This run uses the ASAP7 PDK with modified .lib files. The gates' delay, capacitance and power values were changed, so the results differ from those of the original ASAP7. The other PDK files (.lef, .gds, wire RC) are unchanged.

`src/rtl/traffic_pkg.sv`:
```
`default_nettype none
// ============================================================================
// Module      : traffic_pkg
// Description : Light codes, timer state encoding and phase decode shared
//               with the traffic light sequencer.
// Revision    : 1.0 - initial release
// ============================================================================
package traffic_pkg;

    localparam logic [2:0] RED    = 3'b100;
    localparam logic [2:0] GREEN  = 3'b010;
    localparam logic [2:0] YELLOW = 3'b001;

    typedef enum logic [1:0] {
        IDLE = 2'd0,
        RUN  = 2'd1,
        WAIT = 2'd2
    } state_t;

    typedef enum logic [1:0] {
        PH_RED    = 2'd0,
        PH_GREEN  = 2'd1,
        PH_YELLOW = 2'd2
    } phase_t;

    // Anything that is not a clean green or yellow code is treated as red.
    function automatic phase_t decode_phase(input logic [2:0] code);
        case (code)
            GREEN:   return PH_GREEN;
            YELLOW:  return PH_YELLOW;
            default: return PH_RED;
        endcase
    endfunction

endpackage
`default_nettype wire

```
`src/rtl/tick_prescaler.sv`:
```
`default_nettype none
// ============================================================================
// Module      : tick_prescaler
// Description : Free-running divider producing a one-cycle tick every
//               TICK_DIV clocks; clr restarts the count from zero.
// Revision    : 1.0 - initial release
// ============================================================================
module tick_prescaler #(
    parameter int TICK_DIV = 10
) (
    input  logic clk,
    input  logic rst,
    input  logic clr,
    output logic tick
);

    localparam int            CW   = (TICK_DIV > 2) ? $clog2(TICK_DIV) : 1;
    localparam logic [CW-1:0] LAST = CW'(TICK_DIV - 1);
    localparam logic [CW-1:0] ONE  = CW'(1);

    logic [CW-1:0] count_q;
    logic [CW-1:0] count_d;

    assign tick = (count_q == LAST);

    always_comb begin
        count_d = count_q + ONE;
        if (clr || tick) begin
            count_d = '0;
        end
    end

    always_ff @(posedge clk) begin
        if (rst) begin
            count_q <= '0;
        end else begin
            count_q <= count_d;
        end
    end

endmodule
`default_nettype wire

```
`src/rtl/traffic_phase_timer.sv`:
```
`default_nettype none
// ============================================================================
// Module      : traffic_phase_timer
// Description : Times each light phase and strobes advance on expiry.
//               Optional pedestrian cut of green: TRAFFIC_PED_REQ_EN.
// Revision    : 1.0 - initial release
// ============================================================================
module traffic_phase_timer #(
    parameter int TICK_DIV     = 10,
    parameter int CNT_W        = 8,
    parameter int RED_TICKS    = 30,
    parameter int GREEN_TICKS  = 25,
    parameter int YELLOW_TICKS = 5,
    parameter int GREEN_MIN    = 5
) (
    input  logic             clk,
    input  logic             rst,
    input  logic [2:0]       light,
    input  logic             ped_req,
    output logic             advance,
    output logic             ped_ack,
    output logic [CNT_W-1:0] remaining
);

    import traffic_pkg::*;

    localparam longint        MAX_DUR  = (64'd1 << CNT_W) - 64'd1;
    localparam logic [CNT_W-1:0] RED_D    = CNT_W'(RED_TICKS);
    localparam logic [CNT_W-1:0] GREEN_D  = CNT_W'(GREEN_TICKS);
    localparam logic [CNT_W-1:0] YELLOW_D = CNT_W'(YELLOW_TICKS);
    localparam logic [CNT_W-1:0] ONE      = CNT_W'(1);

    if (TICK_DIV < 2) begin : g_chk_div
        $error("TICK_DIV must be at least 2");
    end
    if (RED_TICKS < 1 || RED_TICKS > MAX_DUR) begin : g_chk_red
        $error("RED_TICKS out of range for CNT_W");
    end
    if (GREEN_TICKS < 1 || GREEN_TICKS > MAX_DUR) begin : g_chk_green
        $error("GREEN_TICKS out of range for CNT_W");
    end
    if (YELLOW_TICKS < 1 || YELLOW_TICKS > MAX_DUR) begin : g_chk_yellow
        $error("YELLOW_TICKS out of range for CNT_W");
    end
    if (GREEN_MIN > GREEN_TICKS) begin : g_chk_gmin
        $error("GREEN_MIN must not exceed GREEN_TICKS");
    end

    logic [2:0]       light_q;
    state_t           state_q,   state_d;
    logic [CNT_W-1:0] cnt_q,     cnt_d;
    logic             advance_q, advance_d;
    logic             change;
    logic             tick;
    phase_t           phase;
    logic [CNT_W-1:0] dur;
    logic [CNT_W-1:0] cnt_dec;

    assign change = (light != light_q);
    assign phase  = decode_phase(light);

    tick_prescaler #(
        .TICK_DIV (TICK_DIV)
    ) u_prescaler (
        .clk  (clk),
        .rst  (rst),
        .clr  (change),
        .tick (tick)
    );

`ifdef TRAFFIC_PED_REQ_EN
    localparam logic [CNT_W-1:0] GMIN_D = CNT_W'(GREEN_MIN);
    logic pending_q, pending_d;
    logic ack_q,     ack_d;
`else
    logic unused_ped_req;
    assign unused_ped_req = ped_req;
`endif

    always_comb begin
        state_d   = state_q;
        cnt_d     = cnt_q;
        advance_d = 1'b0;
        cnt_dec   = cnt_q - ONE;
        case (phase)
            PH_GREEN:  dur = GREEN_D;
            PH_YELLOW: dur = YELLOW_D;
            default:   dur = RED_D;
        endcase
`ifdef TRAFFIC_PED_REQ_EN
        ack_d     = 1'b0;
        pending_d = pending_q;
        if (ped_req && (phase != PH_RED)) begin
            pending_d = 1'b1;
        end
`endif
        // A phase change always wins over a same-cycle tick.
        if (change) begin
            cnt_d   = dur;
            state_d = RUN;
`ifdef TRAFFIC_PED_REQ_EN
            if ((phase == PH_RED) && pending_q) begin
                ack_d     = 1'b1;
                pending_d = 1'b0;
            end
`endif
        end else if (tick) begin
            case (state_q)
                RUN: begin
                    if (cnt_q == ONE) begin
                        advance_d = 1'b1;
                        cnt_d     = '0;
                        state_d   = WAIT;
                    end else begin
                        cnt_d = cnt_dec;
                    end
`ifdef TRAFFIC_PED_REQ_EN
                    if ((phase == PH_GREEN) && pending_q
                        && ((GREEN_D - cnt_dec) >= GMIN_D)) begin
                        advance_d = 1'b1;
                        cnt_d     = '0;
                        state_d   = WAIT;
                    end
`endif
                end
                WAIT:    advance_d = 1'b1;
                default: ;
            endcase
        end
    end

    always_ff @(posedge clk) begin
        if (rst) begin
            light_q   <= 3'b000;
            state_q   <= IDLE;
            cnt_q     <= '0;
            advance_q <= 1'b0;
        end else begin
            light_q   <= light;
            state_q   <= state_d;
            cnt_q     <= cnt_d;
            advance_q <= advance_d;
        end
    end

`ifdef TRAFFIC_PED_REQ_EN
    always_ff @(posedge clk) begin
        if (rst) begin
            pending_q <= 1'b0;
            ack_q     <= 1'b0;
        end else begin
            pending_q <= pending_d;
            ack_q     <= ack_d;
        end
    end
    assign ped_ack = ack_q;
`else
    assign ped_ack = 1'b0;
`endif

    assign advance   = advance_q;
    assign remaining = cnt_q;

endmodule
`default_nettype wire

```
`config.mk`:
```
export PLATFORM = asap7
export DESIGN_NAME = traffic_phase_timer
export DESIGN_NICKNAME = d
export VERILOG_FILES = /design/src/rtl/traffic_pkg.sv /design/src/rtl/tick_prescaler.sv /design/src/rtl/traffic_phase_timer.sv
export SDC_FILE = /design/constraint.sdc
export NUM_CORES = 1
export LEC_CHECK = 0
export ABC_AREA = 0
export BC_NLDM_LIB_FILES = /design/modified/asap7sc7p5t_AO_RVT_FF_nldm_211120.lib /design/modified/asap7sc7p5t_INVBUF_RVT_FF_nldm_220122.lib /design/modified/asap7sc7p5t_OA_RVT_FF_nldm_211120.lib /design/modified/asap7sc7p5t_SIMPLE_RVT_FF_nldm_211120.lib /design/modified/asap7sc7p5t_SEQ_RVT_FF_nldm_220123.lib
export BUFFER_PORTS_ARGS = -buffer_cell BUFx2_ASAP7_75t_R
export CORE_MARGIN = 1
export CORE_UTILIZATION = 51
export CORNER = BC
export CTS_BUF_LIST = BUFx8_ASAP7_75t_R
export DETAILED_ROUTE_END_ITERATION = 7
export HOLD_SLACK_MARGIN = 3.0
export MAX_ROUTING_LAYER = M5
export PLACE_DENSITY = 0.8
export SLEW_MARGIN = 10
export SYNTH_ARGS = -nofsm -noshare
export SYNTH_HDL_FRONTEND = slang
export SYNTH_HIERARCHICAL = 1
export SYNTH_MINIMUM_KEEP_SIZE = 0
export SYNTH_SLANG_ARGS = --single-unit
export TNS_END_PERCENT = 1
```
`constraint.sdc`:
```
# times in ps, capacitances in fF
create_clock -name clk -period 280 [get_ports clk]
set_clock_uncertainty 10 [all_clocks]
set_input_delay 14 -clock clk [delete_from_list [all_inputs] [get_ports clk]]
set_output_delay 14 -clock clk [all_outputs]
set_load 1 [all_outputs]
```
`asap7_excerpts/config.mk`:
```
# Some lines of asap7/config.mk
# The design's config.mk overrides what is set with ?=.
export DONT_USE_CELLS          = *x1p*_ASAP7* *xp*_ASAP7*
export DONT_USE_CELLS          += SDF* ICG*
export IO_PLACER_H             ?= M4
export IO_PLACER_V             ?= M5
export MIN_ROUTING_LAYER       ?= M2
export MIN_CLK_ROUTING_LAYER   ?= M4
export MAX_ROUTING_LAYER       ?= M7
```
`asap7_excerpts/tech.lef`:
```
# Some lines of asap7/lef/asap7_tech_1x_201209.lef
LAYER M2
  TYPE ROUTING ;
  DIRECTION HORIZONTAL ;
  WIDTH 0.018 ;
  PITCH 0.045 0.036 ;
END M2
LAYER M3
  TYPE ROUTING ;
  DIRECTION VERTICAL ;
  PITCH 0.036 ;
  WIDTH 0.018 ;
END M3
LAYER M4
  TYPE ROUTING ;
  DIRECTION HORIZONTAL ;
  PITCH 0.048 ;
  WIDTH 0.024 ;
END M4
LAYER M5
  TYPE ROUTING ;
  DIRECTION VERTICAL ;
  PITCH 0.048 ;
  WIDTH 0.024 ;
END M5
LAYER M6
  TYPE ROUTING ;
  DIRECTION HORIZONTAL ;
  PITCH 0.064 ;
  WIDTH 0.032 ;
END M6
LAYER M7
  TYPE ROUTING ;
  DIRECTION VERTICAL ;
  PITCH 0.064 ;
  WIDTH 0.032 ;
  TYPE ROUTING ;
  DIRECTION VERTICAL ;
END M7
# Some lines of asap7/lef/asap7sc7p5t_28_R_1x_220121a.lef
SITE asap7sc7p5t
  CLASS CORE ;
  SIZE 0.054 BY 0.270 ;
END asap7sc7p5t
```
`asap7_excerpts/setRC.tcl`:
```
# Some lines of asap7/setRC.tcl
# kohm/um and fF/um, for estimates until the routed wires are extracted.
set_layer_rc -layer M2 -resistance 4.62311E-02 -capacitance 1.84542E-01
set_layer_rc -layer M3 -resistance 3.63251E-02 -capacitance 1.53955E-01
set_layer_rc -layer M4 -resistance 2.03083E-02 -capacitance 1.89434E-01
set_layer_rc -layer M5 -resistance 1.93005E-02 -capacitance 1.71593E-01
set_layer_rc -layer M6 -resistance 1.18619E-02 -capacitance 1.76146E-01
set_layer_rc -layer M7 -resistance 1.25311E-02 -capacitance 1.47030E-01
set_wire_rc -signal -resistance 3.23151E-02 -capacitance 1.73323E-01
set_wire_rc -clock -resistance 5.13971E-02 -capacitance 1.44549E-01
```
`asap7_excerpts/modified/cells.lib`:
```
/* modified .lib: these are not the original PDK's values */
/* An excerpt, not the whole library; the values are the modified ones that the flow read. Cells:
   for some kinds of gate, the type with the most instances after synthesis of the first run. It
   also covers part of the worst setup path after synthesis of the first run. Delay tables are given
   for some arcs of that path, cut to the rows and columns near its slews and loads. The other
   tables are samples, cut to their first index points. All files have the units and conditions of
   the first. Everything else is left out. */
/* /design/modified/asap7sc7p5t_AO_RVT_FF_nldm_211120.lib (modified) */
library (asap7sc7p5t_AO_RVT_FF_nldm_211120) {
  delay_model : table_lookup;
  capacitive_load_unit (1,ff);
  leakage_power_unit : "1pW";
  time_unit : "1ps";
  voltage_unit : "1V";
  nom_voltage : 0.77;
  lu_table_template (delay_template_7x7_x1) {
    variable_1 : input_net_transition;
    variable_2 : total_output_net_capacitance;
  }
  cell (AO21x1_ASAP7_75t_R) {
    area : 0.08748;
    leakage_power () {
      value : 63.1516;
    }
    pin (Y) {
      direction : output;
      function : "(A1 * A2) + (B)";
      timing () {
        related_pin : "A1";
        timing_sense : positive_unate;
        timing_type : combinational;
        cell_rise (delay_template_7x7_x1) {
          index_1 ("5, 10, 20");
          index_2 ("0.72, 1.44");
          values ( \
            "15.628, 18.511", \
            "16.7408, 19.6285", \
            "18.5831, 21.5237" \
          );
        }
      }
    }
    pin (A1) {
      direction : input;
      capacitance : 0.651008;
    }
    pin (A2) {
      direction : input;
      capacitance : 0.665882;
    }
    pin (B) {
      direction : input;
      capacitance : 0.666186;
    }
  }
}
/* /design/modified/asap7sc7p5t_INVBUF_RVT_FF_nldm_220122.lib (modified) */
library (asap7sc7p5t_INVBUF_RVT_FF_nldm_211120) {
  lu_table_template (delay_template_7x7_x1) {
    variable_1 : input_net_transition;
    variable_2 : total_output_net_capacitance;
  }
  power_lut_template (power_template_7x7_x1) {
    variable_1 : input_transition_time;
    variable_2 : total_output_net_capacitance;
  }
  cell (BUFx2_ASAP7_75t_R) {
    area : 0.0729;
    leakage_power () {
      value : 53.0569;
    }
    pin (Y) {
      direction : output;
      function : "A";
      timing () {
        related_pin : "A";
        timing_sense : positive_unate;
        timing_type : combinational;
        cell_rise (delay_template_7x7_x1) {
          index_1 ("5, 10, 20");
          index_2 ("1.44, 2.88");
          values ( \
            "10.0097, 11.8137", \
            "11.2125, 13.0119", \
            "13.344, 15.1322" \
          );
        }
      }
    }
    pin (A) {
      direction : input;
      capacitance : 0.640517;
    }
  }
  cell (INVx1_ASAP7_75t_R) {
    area : 0.04374;
    leakage_power () {
      value : 31.6377;
    }
    pin (Y) {
      direction : output;
      function : "!A";
      internal_power () {
        related_pin : "A";
        rise_power (power_template_7x7_x1) {
          index_1 ("5, 10, 20");
          index_2 ("0.72, 1.44, 2.88");
          values ( \
            "0.190459, 0.196155, 0.200829", \
            "0.183379, 0.186808, 0.190277", \
            "0.185852, 0.187192, 0.188309" \
          );
        }
      }
    }
    pin (A) {
      direction : input;
      capacitance : 0.704227;
    }
  }
  cell (INVx3_ASAP7_75t_R) {
    area : 0.0729;
    pin (Y) {
      direction : output;
      function : "!A";
      timing () {
        related_pin : "A";
        timing_sense : negative_unate;
        timing_type : combinational;
        cell_rise (delay_template_7x7_x1) {
          index_1 ("20, 40, 80");
          index_2 ("1.44, 2.88");
          values ( \
            "5.12816, 6.72421", \
            "6.79623, 8.98931", \
            "9.17774, 12.0704" \
          );
        }
      }
    }
    pin (A) {
      direction : input;
      capacitance : 2.01823;
    }
  }
}
/* /design/modified/asap7sc7p5t_OA_RVT_FF_nldm_211120.lib (modified) */
library (asap7sc7p5t_OA_RVT_FF_nldm_211120) {
  lu_table_template (delay_template_7x7_x1) {
    variable_1 : input_net_transition;
    variable_2 : total_output_net_capacitance;
  }
  cell (OA21x2_ASAP7_75t_R) {
    area : 0.10206;
    leakage_power () {
      value : 55.6447;
    }
    pin (Y) {
      direction : output;
      function : "(A1 * B) + (A2 * B)";
      timing () {
        related_pin : "A2";
        timing_sense : positive_unate;
        timing_type : combinational;
        cell_rise (delay_template_7x7_x1) {
          index_1 ("5, 10");
          index_2 ("1.44, 2.88");
          values ( \
            "11.8672, 13.8479", \
            "12.9422, 14.9226" \
          );
        }
      }
    }
    pin (A1) {
      direction : input;
      capacitance : 0.822415;
    }
    pin (A2) {
      direction : input;
      capacitance : 0.862492;
    }
    pin (B) {
      direction : input;
      capacitance : 0.846307;
    }
  }
}
/* /design/modified/asap7sc7p5t_SIMPLE_RVT_FF_nldm_211120.lib (modified) */
library (asap7sc7p5t_SIMPLE_RVT_FF_nldm_250407) {
  lu_table_template (delay_template_7x7) {
    variable_1 : input_net_transition;
    variable_2 : total_output_net_capacitance;
  }
  power_lut_template (power_template_7x7) {
    variable_1 : input_transition_time;
    variable_2 : total_output_net_capacitance;
  }
  cell (AND2x2_ASAP7_75t_R) {
    area : 0.08748;
    cell_leakage_power : 90.4756;
    leakage_power () {
      value : 90.4756;
    }
    pin (Y) {
      direction : output;
      function : "(A * B)";
    }
    pin (A) {
      direction : input;
      capacitance : 0.616424;
    }
    pin (B) {
      direction : input;
      capacitance : 0.628942;
    }
  }
  cell (AND4x1_ASAP7_75t_R) {
    area : 0.10206;
    pin (Y) {
      direction : output;
      function : "(A * B * C * D)";
      timing () {
        related_pin : "D";
        timing_sense : positive_unate;
        timing_type : combinational;
        cell_rise (delay_template_7x7) {
          index_1 ("20, 40");
          index_2 ("1.44, 2.88, 5.76");
          values ( \
            "30.7528, 36.4549, 46.3694", \
            "32.5317, 38.3277, 48.3415" \
          );
        }
      }
    }
    pin (A) {
      direction : input;
      capacitance : 0.716773;
    }
    pin (B) {
      direction : input;
      capacitance : 0.669106;
    }
    pin (C) {
      direction : input;
      capacitance : 0.667201;
    }
    pin (D) {
      direction : input;
      capacitance : 0.686761;
    }
  }
  cell (AND4x2_ASAP7_75t_R) {
    area : 0.11664;
    pin (Y) {
      direction : output;
      function : "(A * B * C * D)";
      timing () {
        related_pin : "C";
        timing_sense : positive_unate;
        timing_type : combinational;
        cell_rise (delay_template_7x7) {
          index_1 ("5, 10, 20");
          index_2 ("2.88, 5.76, 11.52");
          values ( \
            "34.5188, 40.8062, 51.399", \
            "35.4413, 41.7241, 52.3201", \
            "37.1478, 43.4264, 54.0239" \
          );
        }
      }
      timing () {
        related_pin : "D";
        timing_sense : positive_unate;
        timing_type : combinational;
        cell_rise (delay_template_7x7) {
          index_1 ("20, 40");
          index_2 ("1.44, 2.88");
          values ( \
            "32.9962, 36.8538", \
            "34.9407, 38.8398" \
          );
        }
      }
    }
    pin (A) {
      direction : input;
      capacitance : 0.715964;
    }
    pin (B) {
      direction : input;
      capacitance : 0.66887;
    }
    pin (C) {
      direction : input;
      capacitance : 0.66639;
    }
    pin (D) {
      direction : input;
      capacitance : 0.685717;
    }
  }
  cell (NAND2x1_ASAP7_75t_R) {
    area : 0.08748;
    cell_leakage_power : 40.1625;
    leakage_power () {
      value : 40.1625;
    }
    pin (Y) {
      direction : output;
      function : "(!A) + (!B)";
      timing () {
        related_pin : "A";
        timing_sense : negative_unate;
        timing_type : combinational;
        cell_rise (delay_template_7x7) {
          index_1 ("5, 10, 20");
          index_2 ("0.72, 1.44");
          values ( \
            "6.97945, 8.78148", \
            "8.45458, 10.2674", \
            "11.0649, 13.2218" \
          );
        }
      }
    }
    pin (A) {
      direction : input;
      capacitance : 1.1653;
    }
    pin (B) {
      direction : input;
      capacitance : 1.16699;
    }
  }
  cell (NOR2x1_ASAP7_75t_R) {
    area : 0.08748;
    cell_leakage_power : 28.8999;
    leakage_power () {
      value : 28.8999;
    }
    pin (Y) {
      direction : output;
      function : "(!A * !B)";
      timing () {
        related_pin : "A";
        timing_sense : negative_unate;
        timing_type : combinational;
        cell_rise (delay_template_7x7) {
          index_1 ("5, 10");
          index_2 ("0.72, 1.44");
          values ( \
            "7.61952, 9.74092", \
            "8.98815, 11.1773" \
          );
        }
      }
    }
    pin (A) {
      direction : input;
      capacitance : 1.26375;
    }
    pin (B) {
      direction : input;
      capacitance : 1.28086;
    }
  }
  cell (OR3x1_ASAP7_75t_R) {
    area : 0.08748;
    cell_leakage_power : 43.684;
    leakage_power () {
      value : 43.684;
    }
    pin (Y) {
      direction : output;
      function : "(A) + (B) + (C)";
      timing () {
        related_pin : "A";
        timing_sense : positive_unate;
        timing_type : combinational;
        cell_rise (delay_template_7x7) {
          index_1 ("5, 10, 20");
          index_2 ("0.72, 1.44");
          values ( \
            "8.58756, 10.3768", \
            "9.79729, 11.5888", \
            "11.4497, 13.267" \
          );
        }
      }
    }
    pin (A) {
      direction : input;
      capacitance : 0.849804;
    }
    pin (B) {
      direction : input;
      capacitance : 0.797143;
    }
    pin (C) {
      direction : input;
      capacitance : 0.840148;
    }
  }
  cell (TIELOx1_ASAP7_75t_R) {
    area : 0.04374;
    cell_leakage_power : 1.11913;
    leakage_power () {
      value : 1.11913;
    }
    pin (L) {
      direction : output;
      function : "0";
    }
  }
  cell (XNOR2x2_ASAP7_75t_R) {
    area : 0.16038;
    cell_leakage_power : 77.1825;
    leakage_power () {
      value : 77.1825;
    }
    pin (Y) {
      direction : output;
      function : "(A * B) + (!A * !B)";
      timing () {
        related_pin : "B";
        timing_sense : non_unate;
        timing_type : combinational;
        cell_rise (delay_template_7x7) {
          index_1 ("10, 20");
          index_2 ("1.44, 2.88");
          values ( \
            "15.2236, 16.8099", \
            "17.0676, 18.6529" \
          );
        }
      }
      internal_power () {
        related_pin : "B";
        rise_power (power_template_7x7) {
          index_1 ("5, 10");
          index_2 ("1.44, 2.88, 5.76");
          values ( \
            "1.12751, 1.1453, 1.1604", \
            "1.11674, 1.13347, 1.14949" \
          );
        }
      }
    }
    pin (A) {
      direction : input;
      capacitance : 0.984838;
    }
    pin (B) {
      direction : input;
      capacitance : 0.923049;
    }
  }
}
/* /design/modified/asap7sc7p5t_SEQ_RVT_FF_nldm_220123.lib (modified) */
library (asap7sc7p5t_SEQ_RVT_FF_nldm_220123) {
  lu_table_template (delay_template_7x7) {
    variable_1 : input_net_transition;
    variable_2 : total_output_net_capacitance;
  }
  power_lut_template (passive_power_template_7x1) {
    variable_1 : input_transition_time;
  }
  cell (DFFHQNx1_ASAP7_75t_R) {
    area : 0.2916;
    leakage_power () {
      value : 111.517;
    }
    pin (QN) {
      direction : output;
      function : "IQN";
      timing () {
        related_pin : "CLK";
        timing_sense : non_unate;
        timing_type : rising_edge;
        cell_fall (delay_template_7x7) {
          index_1 ("5, 10");
          index_2 ("2.88, 5.76");
          values ( \
            "33.6681, 40.8447", \
            "34.907, 42.0827" \
          );
        }
      }
    }
    pin (CLK) {
      direction : input;
      capacitance : 0.579431;
      internal_power () {
        when : "(!D * !QN)";
        fall_power (passive_power_template_7x1) {
          index_1 ("5, 10");
          values ( \
            "0.59125, 0.586477" \
          );
        }
      }
    }
    pin (D) {
      direction : input;
      capacitance : 0.689698;
    }
    ff (IQN,IQNN) {
      clocked_on : "CLK";
      next_state : "!D";
    }
  }
}
```
The following results are with the modified .lib, not the original.
# Yosys cells after proc, flatten, opt, wreduce, memory -nomap -nowiden
# Cells that the tools add are included.
# totals
regBits	18
in_bits	6
out_inout_bits	10
wordCells	40
# op_classes
n_addsub	2
n_eq_ne	9
muxes	12
bitwise	1
n_reduce_logical	10
# op_table
operator	n
2-to-1 mux 8 bit	4
case mux 5 bit (2 select lines)	1
== test 8 x 1 -> 1 bit, second input constant	1
subtractor 8 x 1 -> 8 bit, second input constant	1
AND reduction 3 bit	2
nonzero test 2 bit	3
2-to-1 mux 1 bit	5
adder 4 x 1 -> 4 bit, second input constant	1
== test 2 x 1 -> 1 bit, second input constant	2
== test 2 bit, second input constant	2
== test 4 bit, second input constant	1
case mux 2 bit (2 select lines)	1
OR reduction 2 bit	2
== test 3 x 1 -> 1 bit, second input constant	1
== test 3 x 2 -> 1 bit, second input constant	1
!= test 3 bit	1
OR reduction 3 bit	1
case mux 1 bit (2 select lines)	1
AND reduction 2 bit	1
logical OR 1 bit	1
inverter 1 bit	1

# Depth between registers and ports, before layout
# Gate-level depths: netlist of the first run.
# logic_depth
ltp_word	5
mapped_depth	6
ltp_nobuf	6

# By module
# The synthesis of the first run kept the hierarchy.
# by_module_without_submodules
mod	instances	cells_each	area_per_inst_um2	seq_area_each_um2
traffic_phase_timer	1	93	11.329	4.082
tick_prescaler	1	23	2.901	1.166

# Worst setup path after synthesis of the first run
# Ideal clock, no wire load.
# synth_timing
path_kind	register -> register
startpoint	register u_prescaler.count_q[0]
endpoint	register cnt_q[4], in the netlist remaining[4]
setup_ps	12.1
arrival_time_ps	178.5
setup_slack_ps	79.5
stages_incl_launch_ff	7
path_cell_list	DFFHQNx1 > INVx3 > AND4x2 > AND4x1 > AND4x2 > XNOR2x2 > OA21x2
# synth_via
elab_chain_cells	3
# synth_lines
item	line	text
start: declaration	tick_prescaler.sv:21	logic [CW-1:0] count_q;
start signal: assignment	tick_prescaler.sv:37	count_q <= count_d;
== test 4 bit	tick_prescaler.sv:24	assign tick = (count_q == LAST);
named net tick	traffic_phase_timer.sv:54	logic tick;
nonzero test 2 bit (no line)	-	
AND reduction 2 bit (no line)	-	
end signal: assignment	traffic_phase_timer.sv:141	cnt_q <= cnt_d;
end: declaration	traffic_phase_timer.sv:51	logic [CNT_W-1:0] cnt_q, cnt_d;
# The timed path passes the listed nets, and every way through them passes these cells.
# A chain may end at the register's enable or synchronous reset.

# Worst setup path after layout of the first run
# Same ends and word-level chain as after synthesis.

# Cells and area after synthesis of the first run, for the excerpt's cell types
# synth_cell_usage
cell	n	area_um2
INVx1	22	0.962
DFFHQNx1	18	5.249
AND2x2	8	0.700
XNOR2x2	7	1.123
OA21x2	7	0.714
AND4x1	5	0.510
AO21x1	5	0.437
OR3x1	5	0.437
AND4x2	4	0.467
NOR2x1	4	0.350
BUFx2	2	0.146
NAND2x1	1	0.087
INVx3	1	0.073
TIELOx1	1	0.044
types not in the excerpt (14)	26	2.931
total	116	14.230

# Cell delays on the worst setup path before layout of the first run
# Ideal clock, no wire load.
# synth_path_start
path_kind	register -> register
launch_clock_arrival_ps	0.0
# synth_path_arcs
cell	arc	edge_in_out	input_slew_ps	fanout	load_fF	cell_delay_ps
DFFHQNx1	CLK to QN	rise to fall	0.0	5	4.86	37.4
INVx3	A to Y	fall to rise	27.5	4	2.74	7.4
AND4x2	C to Y	rise to rise	8.9	5	3.33	36.2
AND4x1	D to Y	rise to rise	21.3	4	3.53	38.8
AND4x2	D to Y	rise to rise	31.7	1	0.92	32.7
XNOR2x2	B to Y	rise to rise	12.5	1	0.86	15.0
OA21x2	A2 to Y	rise to rise	5.2	1	0.69	10.9
# synth_path_end
arrival_time_ps	178.5
t_required_ps	257.9
setup_slack_ps	79.5

The following results are with the modified .lib, not the original.
==> impl_results.md, run 1 <==
- Status: completed
- Synth unique cells: 28
- Initial DRC count: 4
- Final net count: ~140
- Global-route wire length before repair: roughly 380 um
- Wl on M2: just over 80 um
- Core Area: 26.87 um2
- Top Ports: 16
- Slew Viols, Final: 0
- Actual slew at the worst max-slew pin: roughly 43 ps
- CP endpoint: remaining[4]
- Max-cap check violation count: 0
- Yosys top cell by area: DFFHQNx1
- Crit path DAT: approximately 220 ps
- ANT cells: 0
- Worst-Skew Late Latency: around 26 ps
- Worst setup startpoint: u_prescaler/count_q[0]
- Hold Crit Class: in -> reg
- Top post-synthesis cells by area: DFFHQNx1, XNOR2x2, INVx1
- Residual DRC count: 0
- RSZ-0062 raised after global routing: no
- Layout cell share with drive strength beyond 1: between 40% and 50%
- Period utilisation layout: around 74%
- Multi-input logic area: just under 8 um2
- Die area: 53.03 um2
- GR Util All Layers: between 7 and 8%
- Mapped cell area: roughly 14 um2
- CTS tree: built
- Net Count, Synth: ~120
- Routed length on M3: approximately 110 um
- Synthesized area per cell: around 0.12 um2
- Minimum clock period: just over 200 ps
- Yosys Warn Count: 33
- Largest net degree at the start of global routing: 10
- Routed length on M4: around 18 um
- CP Launch Type: register
- Slew margin rel.: between 80% and 90%
- Ys async rst share: 0%
- Final Hold Fails: 0
- Synth top area share: a little under two fifths
- Max Freq: ~4800 MHz
- Post-route ant nets: 0
- Detail Placement HPWL: about 170 um
- DR WL/cell: about 1.3 um
- DR vias/cell: between 5 and 6
- Post-Syn Instances: roughly 120
- Pleak: about 7.8 nW
- Placed cell area: 16.14 um2
- Clk buf depth: 2
- Register area: between 5 and 6 um2
- # rows: 19
- CTS Root Cell: BUFx8
- Flops & latches, synth: 18
- CTS Sinks: 18
- Final setup vio count: 0
- Power per cell area: approximately 12000 nW/um2
- GRT Residual Overflow: 0
- Fin Setup TNS: 0 ps
- Sequential element share of the synthesized area: between 30% and 40%
- Buffers on Ports: 13
- Worst reg2reg setup slack: about 74 ps
- DIE WIDTH: 7.282 um
- DR vias: roughly 960
- Reg-to-reg startpoint: u_prescaler/count_q[0]
- Worst vdd rail ir drop: just over 6 mV
- Clk pin slew, worst setup/hold paths: between 8 and 9 ps
- Vias in the first global route: about 900
- CP Class: reg -> reg
- Setup Buffers After CTS: 0
- H-tree levels: 1
- Area Growth Syn to Fin: 19.67%
- Reg2reg end: remaining[4]
- Fillers: between 100 and 150
- Height of the chip: 7.282 um
- Worst EP required: ~290 ps
- Count leader, synth: INVx1
- RePlAce Congestion: approximately 0.53
- Final WL: around 220 um
- TritonCTS Buffers: 3
- Setup crit end kind: register
- Ys flop type: DFFHQNx1
- Critical Path Fanout Max: 5
- Starting Density: a little over half
- Top cells by count, synth: INVx1, DFFHQNx1, AND2x2, AND3x1
- Initial DRT Pass Iterations: 2
- Worst R2R Path Depth: 6
- Final instance area: 17.03 um2
==> cells by family after synthesis <==
group | share of synthesized area (%)
and+or+nand+nor | 30.43
DFF | 36.89
other | 0.3074
xor gates and xnor gates | 10.25
buffers and inverters | 8.709
AOI/OAI and AO/OA | 13.42
==> how the worst min path moves through the flow <==
stage / start / endpoint / slack (ps) / cells after the start
detailed placement: rst / remaining[1] / 18 / 2
floorplan: rst / remaining[1] / 2 / 1
global route: rst / remaining[1] / 9 / 4
global placement: rst / remaining[1] / 18 / 2
CTS: rst / remaining[1] / 8 / 4
finish: rst / remaining[1] / 8 / 4
==> state kept, by name, summed over array words and instances (netlist names) <==
name                 flops
advance                  1
light_q                  3
remaining                8
state_q                  2
u_prescaler/count_q      4
==> area by class of cell <==
class	count	area share, %
clock buffer	3	3.082
inverter	24	6.421
multi-input combinational	71	45.21
sequential	18	30.82
tap	38	6.507
tie	1	0.2568
timing repair buffer	18	7.705
==> power by group <==
group / switching [mW] / leakage, nW / total [mW] / internal [mW]
Sequential: 0.00624 / 2.14 / 0.0885 / 0.0823
Combinational: 0.0163 / 5.43 / 0.0340 / 0.0177
Clock: 0.0329 / 0.279 / 0.0738 / 0.0410
==> per-layer routing <==
| metal | GRT usage, % | vias to the layer above | part of all wire, % |
|---|---|---|---|
| M7 | - | - | 0 |
| M6 | - | 0 | 0 |
| M5 | 1.827 | 0 | 2.3 |
| M4 | 3.249 | 7 | 8.3 |
| M3 | 12.33 | 31 | 51 |
| M2 | 10.49 | 500 | 38 |
| M1 | - | 420 | - |
==> critical path, cell delays in order, from the launching register on <==
cell	delay, ps
DFFHQNx1	41
INVx3	8
AND4x2	38
AND4x1	40
AND4x2	33
XNOR2x2	18
OA21x2	12
==> per-stage QoR <==
stage | util [%] | power [mW] | cells | setup slack (ps) | hold WS [ps]
global route | 63.37 | 0.2023 | 173 | 71.60 | 8.844
CTS | 63.37 | 0.1974 | 173 | 74.24 | 7.815
floorplan | - | 0.1158 | 116 | 79.46 | 1.583
finish | 63.37 | 0.1964 | 173 | 73.56 | 7.533
detailed placement | 60.07 | 0.1229 | 165 | 71.74 | 18.42
global placement | 60.07 | 0.1225 | 165 | 73.20 | 17.99
==> repair_timing <==
action	4_1_cts	5_1_grt
hold buffers	5	0
resized for setup	0	0
endpoints found under the setup margin	0	0
hold endpoints to repair	5	0
==> cell usage in the layout (no fill, tap or decap), types with 2 or more instances in the layout <==
| cell | count |
|---|---|
| NOR2x1 | 4 |
| OR3x1 | 5 |
| AOI21x1 | 3 |
| DFFHQNx1 | 18 |
| BUFx8 | 3 |
| OA21x2 | 7 |
| AND3x1 | 8 |
| XNOR2x2 | 7 |
| OA211x2 | 2 |
| BUFx2 | 18 |
| INVx1 | 22 |
| AND4x1 | 5 |
| AND2x4 | 2 |
| AND2x2 | 8 |
| AO21x1 | 5 |
| OR3x2 | 2 |
| AND4x2 | 4 |
Note: power is estimated with default switching activity, not from simulation.
==> run 2: changes to the inputs <==
- clock period: 280 -> 210 ps (I/O delays scaled with it)
The following results are with the modified .lib, not the original.
==> run 2 against run 1 <==
  * Global-route usage up 0.35 points
  * Sequential share of layout area down 1.4 points
  * Core utilization up 2.9 points
  * Total power up 45%
  * Wire length up 4.1%
  * Hold slack worse by 3.0 ps
  * First-iteration DRC count rose to 8.8 times the previous value
  * Critical path type unchanged
  * Die area unchanged
  * Count of clock-buffer cells in the layout up 1
  * Combinational power up 48%
==> impl_results.md, run 2 (synthesized netlist as in run 1, its figures left out) <==
- Status: completed
- Slew margin rel.: around 87%
- Clk pin slew, worst setup/hold paths: around 9.0 ps
- Initial DRC count: 35
- Height of the chip: approximately 7.3 um
- DIE WIDTH: between 7 and 8 um
- GR Util All Layers: roughly 7.8%
- Pint: 0.2074 mW
- CP Launch Type: register
- Final net count: 150
- Max reg flops: 8
- Die area: between 50 and 60 um2
- RSZ-0062 raised after global routing: no
- Area Growth Syn to Fin: 25.21%
- Detail Placement HPWL: between 150 and 200 um
- Global-route wire length before repair: 401 um
- Fin Setup TNS: 0 ps
- CTS tree: built
- Reg-to-reg startpoint: u_prescaler/count_q[0]
- ANT cells: 0
- CTS Sinks: 18
- # resized after CTS: 0
- CP Class: reg -> reg
- Comb pwr share: between 15 and 20%
- RePlAce Congestion: a little over 0.5
- Switching Fraction: a little over a quarter
- Pleak: 8.467 nW
- Buffers on Ports: 13
- Clk buf depth: 2
- H-tree levels: 1
- Crit path DAT: between 200 and 250 ps
- Final Hold Fails: 0
- DR vias: between 1000 and 1500
- Post-route ant nets: 0
- Initial DRT Pass Iterations: 2
- Power per cell area: around 16000 nW/um2
- Commonest cells after routing, fill and taps aside: INVx1, DFFHQNx1, BUFx2, AND2x2, AND3x1
- Actual slew at the worst max-slew pin: about 43 ps
- Max Freq: between 5000 and 6000 MHz
- Starting Density: between 50% and 60%
- Minimum clock period: roughly 200 ps
- Flop pwr share: between 40% and 50%
- DR vias/cell: 5.552
- # rows: 19
- Final WL: around 230 um
- Worst vdd rail ir drop: approximately 10 mV
- Worst-Skew Late Latency: approximately 26 ps
- Hold Crit Class: in -> reg
- Setup crit end kind: register
- Core Area: about 27 um2
- Commonest non-fill, non-tap cell in the layout: INVx1
- Slew Viols, Final: 0
- Layout cell share with drive strength beyond 1: between 40% and 50%
- Hold_sp: rst
- Power Total: between 0.2 and 0.3 mW
- TritonCTS Buffers: 3
- Net Switching: about 0.077 mW
- Worst EP required: approximately 220 ps
- GRT Residual Overflow: 0
- Final setup vio count: 0
- Top Ports: 16
- Max-cap check violation count: 0
- Period utilisation layout: a little over nine tenths
- Residual DRC count: 0
- CTS Root Cell: BUFx8
- Largest net degree at the start of global routing: 11
- Critical Path Fanout Max: 5
- Vias in the first global route: slightly above 1000
- Worst setup startpoint: u_prescaler/count_q[0]
- Clk pwr share: around two fifths
- Fillers: 156
- DR WL/cell: around 1.3 um
==> run 2: cell types whose count changed in the layout (fill, tap and decap cells not counted) <==
cell / previous run / this run
BUFx3: 0 / 7
BUFx8: 3 / 4
==> run 2: power groups by stage <==
stage               Sequential (mW)  Combinational, mW  Clock (mW)
floorplan                     0.119             0.0350           0
detailed placement            0.118             0.0483           0
finish                        0.115             0.0502       0.119
global route                  0.116             0.0525       0.124
CTS                           0.116             0.0505       0.120
global placement              0.118             0.0479           0
==> run 2: repair_timing <==
item                      in CTS  in global routing
setup buffers                  0                  0
hold buffers                   5                  0
hold endpoints to repair       5                  0
==> run 2: path summary, 6_finish.rpt <==
path | end | slack [ps] | depth (start not counted)
max | remaining[5] | 13 | 6
min | remaining[1] | 5 | 4
max reg2reg | remaining[5] | 13 | 6
min reg2reg | state_q[0] | 34 | 2
==> run 2: area by class of cell <==
type	instances	area, um2	area share [%]
clock buffer	4	0.6998	3.928
inverter	24	1.094	6.137
multi-input combinational	71	7.698	43.21
sequential	18	5.249	29.46
tap	38	1.108	6.219
tie	1	0.04374	0.2455
timing repair buffer	25	1.925	10.80
==> run 2: metrics by stage <==
step / instances / hold slack [ps] / utilization, % / cell area (um2) / worst slack (ps)
floorplan: 116 / -1.917 / - / 14.23 / 9.455
global placement: 172 / 14.85 / 62.34 / 16.75 / 12.04
detailed placement: 172 / 14.92 / 62.34 / 16.75 / 10.54
CTS: 181 / 4.629 / 66.30 / 17.82 / 13.51
global route: 181 / 4.960 / 66.30 / 17.82 / 9.625
finish: 181 / 4.543 / 66.30 / 17.82 / 13.40
==> run 2: critical path: stages (launching register included) <==
cell	delay [ps]
DFFHQNx1	34
INVx3	7
AND4x2	38
AND4x2	40
AND3x2	31
XNOR2x1	12
AND2x4	17
==> run 2: layer usage <==
| layer | routed length [um] | track usage, % | share of wire (%) | vias up |
|---|---|---|---|---|
| M7 | 0 | - | 0 | - |
| M4 | 17 | 2.275 | 7.5 | 7 |
| M1 | - | - | - | 436 |
| M2 | 88 | 11.32 | 39 | 530 |
| M5 | 4 | 2.076 | 1.8 | 0 |
| M6 | 0 | - | 0 | 0 |
| M3 | 116 | 13.38 | 51 | 32 |
==> run 3: changes to the inputs <==
- MAX_ROUTING_LAYER: M5 -> unset
The following results are with the modified .lib, not the original.
==> run 3 against run 2 <==
  * Register-to-register slack is essentially flat
  * Non-clock buffer count is the same
  * Worst setup slack gained 0.072 ps
  * Critical endpoint unchanged
==> impl_results.md, run 3 (synthesized netlist as in run 1, its figures left out) <==
- Flop pwr share: 40.6%
- Largest net degree at the start of global routing: 11
- Setup crit end kind: register
- Commonest cells after routing, fill and taps aside: INVx1, DFFHQNx1, BUFx2, AND2x2, AND3x1
- Multi-input logic area: around 7.7 um2
- Wl on M2: 90 um
- Clk pin slew, worst setup/hold paths: ~9 ps
- Area Growth Syn to Fin: 25.21%
- Post-route ant nets: 0
- TritonCTS Buffers: 3
- Vias in the first global route: roughly 1000
- DR vias: roughly 1000
- Minimum clock period: around 200 ps
- Actual slew at the worst max-slew pin: 42.74 ps
- # rows: 19
- Routed length on M3: 112 um
- Final setup vio count: 0
- GRT Residual Overflow: 0
- Switching Fraction: between 20% and 30%
- CP endpoint: remaining[5]
- GR Util All Layers: slightly above 6%
- Final WL: roughly 230 um
- Commonest non-fill, non-tap cell in the layout: INVx1
- Pleak: roughly 8.5 nW
- RSZ-0062 raised after global routing: no
- H-tree levels: 1
- Pint: slightly above 0.2 mW
- Comb pwr share: between 10% and 20%
- Power Total: approximately 0.28 mW
- RePlAce Congestion: 0.5068
- Worst R2R Path Depth: 6
- Buffers on Ports: 13
- Max-cap check violation count: 0
- Global-route wire length before repair: between 400 and 500 um
- # resized after CTS: 0
- Worst vdd rail ir drop: 7.951 mV
- Period utilisation layout: between 90% and 100%
- Routed length on M4: ~20 um
- Register area: around 5.2 um2
- Fillers: 155
- ANT cells: 0
- CTS Root Cell: BUFx8
- Power per cell area: between 15000 and 20000 nW/um2
- Worst reg2reg setup slack: approximately 13 ps
- Clk pwr share: about two fifths
- Reg-to-reg startpoint: u_prescaler/count_q[0]
- Status: completed
- Clk buf depth: 2
- Reg2reg end: remaining[5]
- DR vias/cell: about 5.5
- Core Area: approximately 27 um2
- Slew Viols, Final: 0
- Final Hold Fails: 0
- Crit path DAT: slightly above 200 ps
- CTS tree: built
- Slew margin rel.: roughly 87%
- Worst setup startpoint: u_prescaler/count_q[0]
- CTS Sinks: 18
- Max reg flops: 8
- Worst-Skew Late Latency: roughly 27 ps
- Max Freq: just over 5000 MHz
- Fin Setup TNS: 0 ps
- Net Switching: slightly below 0.08 mW
- Hold Crit Class: in -> reg
- CP Launch Type: register
- Detail Placement HPWL: roughly 180 um
- Residual DRC count: 0
- Worst EP required: between 200 and 250 ps
- Initial DRC count: 14
- Starting Density: a little over half
- CP Class: reg -> reg
- Die area: about 53 um2
- Critical Path Fanout Max: 5
- Hold path depth: 4
- Initial DRT Pass Iterations: 2
- DIE WIDTH: 7.282 um
- Layout cell share with drive strength beyond 1: between 40% and 50%
- DR WL/cell: around 1.3 um
- Top Ports: 16
- Final net count: 150
- Height of the chip: about 7.3 um
[run 3: what timing repair did]
item | 4_1_cts | 5_1_grt
setup buffers | 0 | 0
hold endpoints to repair | 5 | 0
hold buffers | 5 | 0
[run 3: worst min-delay path by stage]
stage                        end  from
floorplan           remaining[1]   rst
finish              remaining[1]   rst
CTS                 remaining[1]   rst
global placement    remaining[1]   rst
global route        remaining[1]   rst
detailed placement  remaining[1]   rst
[run 3: final cells by class]
cell class,count,share of cell area [%]
sequential,18,29.46
tie,1,0.2455
multi-input combinational,71,43.21
inverter,24,6.137
tap,38,6.219
timing repair buffer,25,10.80
clock buffer,4,3.928
[run 3: layer usage]
| layer | up-vias | GRT usage (%) | share of wire [%] |
|---|---|---|---|
| M4 | 8 | 3.331 | 8.8 |
| M1 | 437 | - | - |
| M7 | - | 0 | 0 |
| M6 | 0 | 0 | 0 |
| M2 | 522 | 11.83 | 39 |
| M5 | 0 | 1.578 | 1.8 |
| M3 | 35 | 12.70 | 49 |
[run 3: power by group through the flow]
stage | combinational, mW | sequential (mW) | clock (mW)
2_1_floorplan | 0.0350 | 0.119 | 0
3_5_place_dp | 0.0483 | 0.118 | 0
3_3_place_gp | 0.0479 | 0.118 | 0
5_1_grt | 0.0527 | 0.116 | 0.124
6_report | 0.0503 | 0.115 | 0.119
4_1_cts | 0.0504 | 0.116 | 0.120
[run 3: through the flow]
step / std cells / cell area, um2 / util (%) / setup WS (ps) / hold slack [ps]
floorplan: 116 / 14.23 / - / 9.455 / -1.917
global placement: 172 / 16.75 / 62.34 / 12.08 / 14.83
detailed placement: 172 / 16.75 / 62.34 / 10.27 / 15.04
CTS: 181 / 17.82 / 66.30 / 13.06 / 4.369
global route: 181 / 17.82 / 66.30 / 8.653 / 4.855
finish: 181 / 17.82 / 66.30 / 13.47 / 4.983
[run 3: critical path, stage by stage, from the launching register on]
cell and delay [ps]:
DFFHQNx1 34, INVx3 7, AND4x2 38, AND4x2 39, AND3x2 30, XNOR2x1 12
AND2x4 17
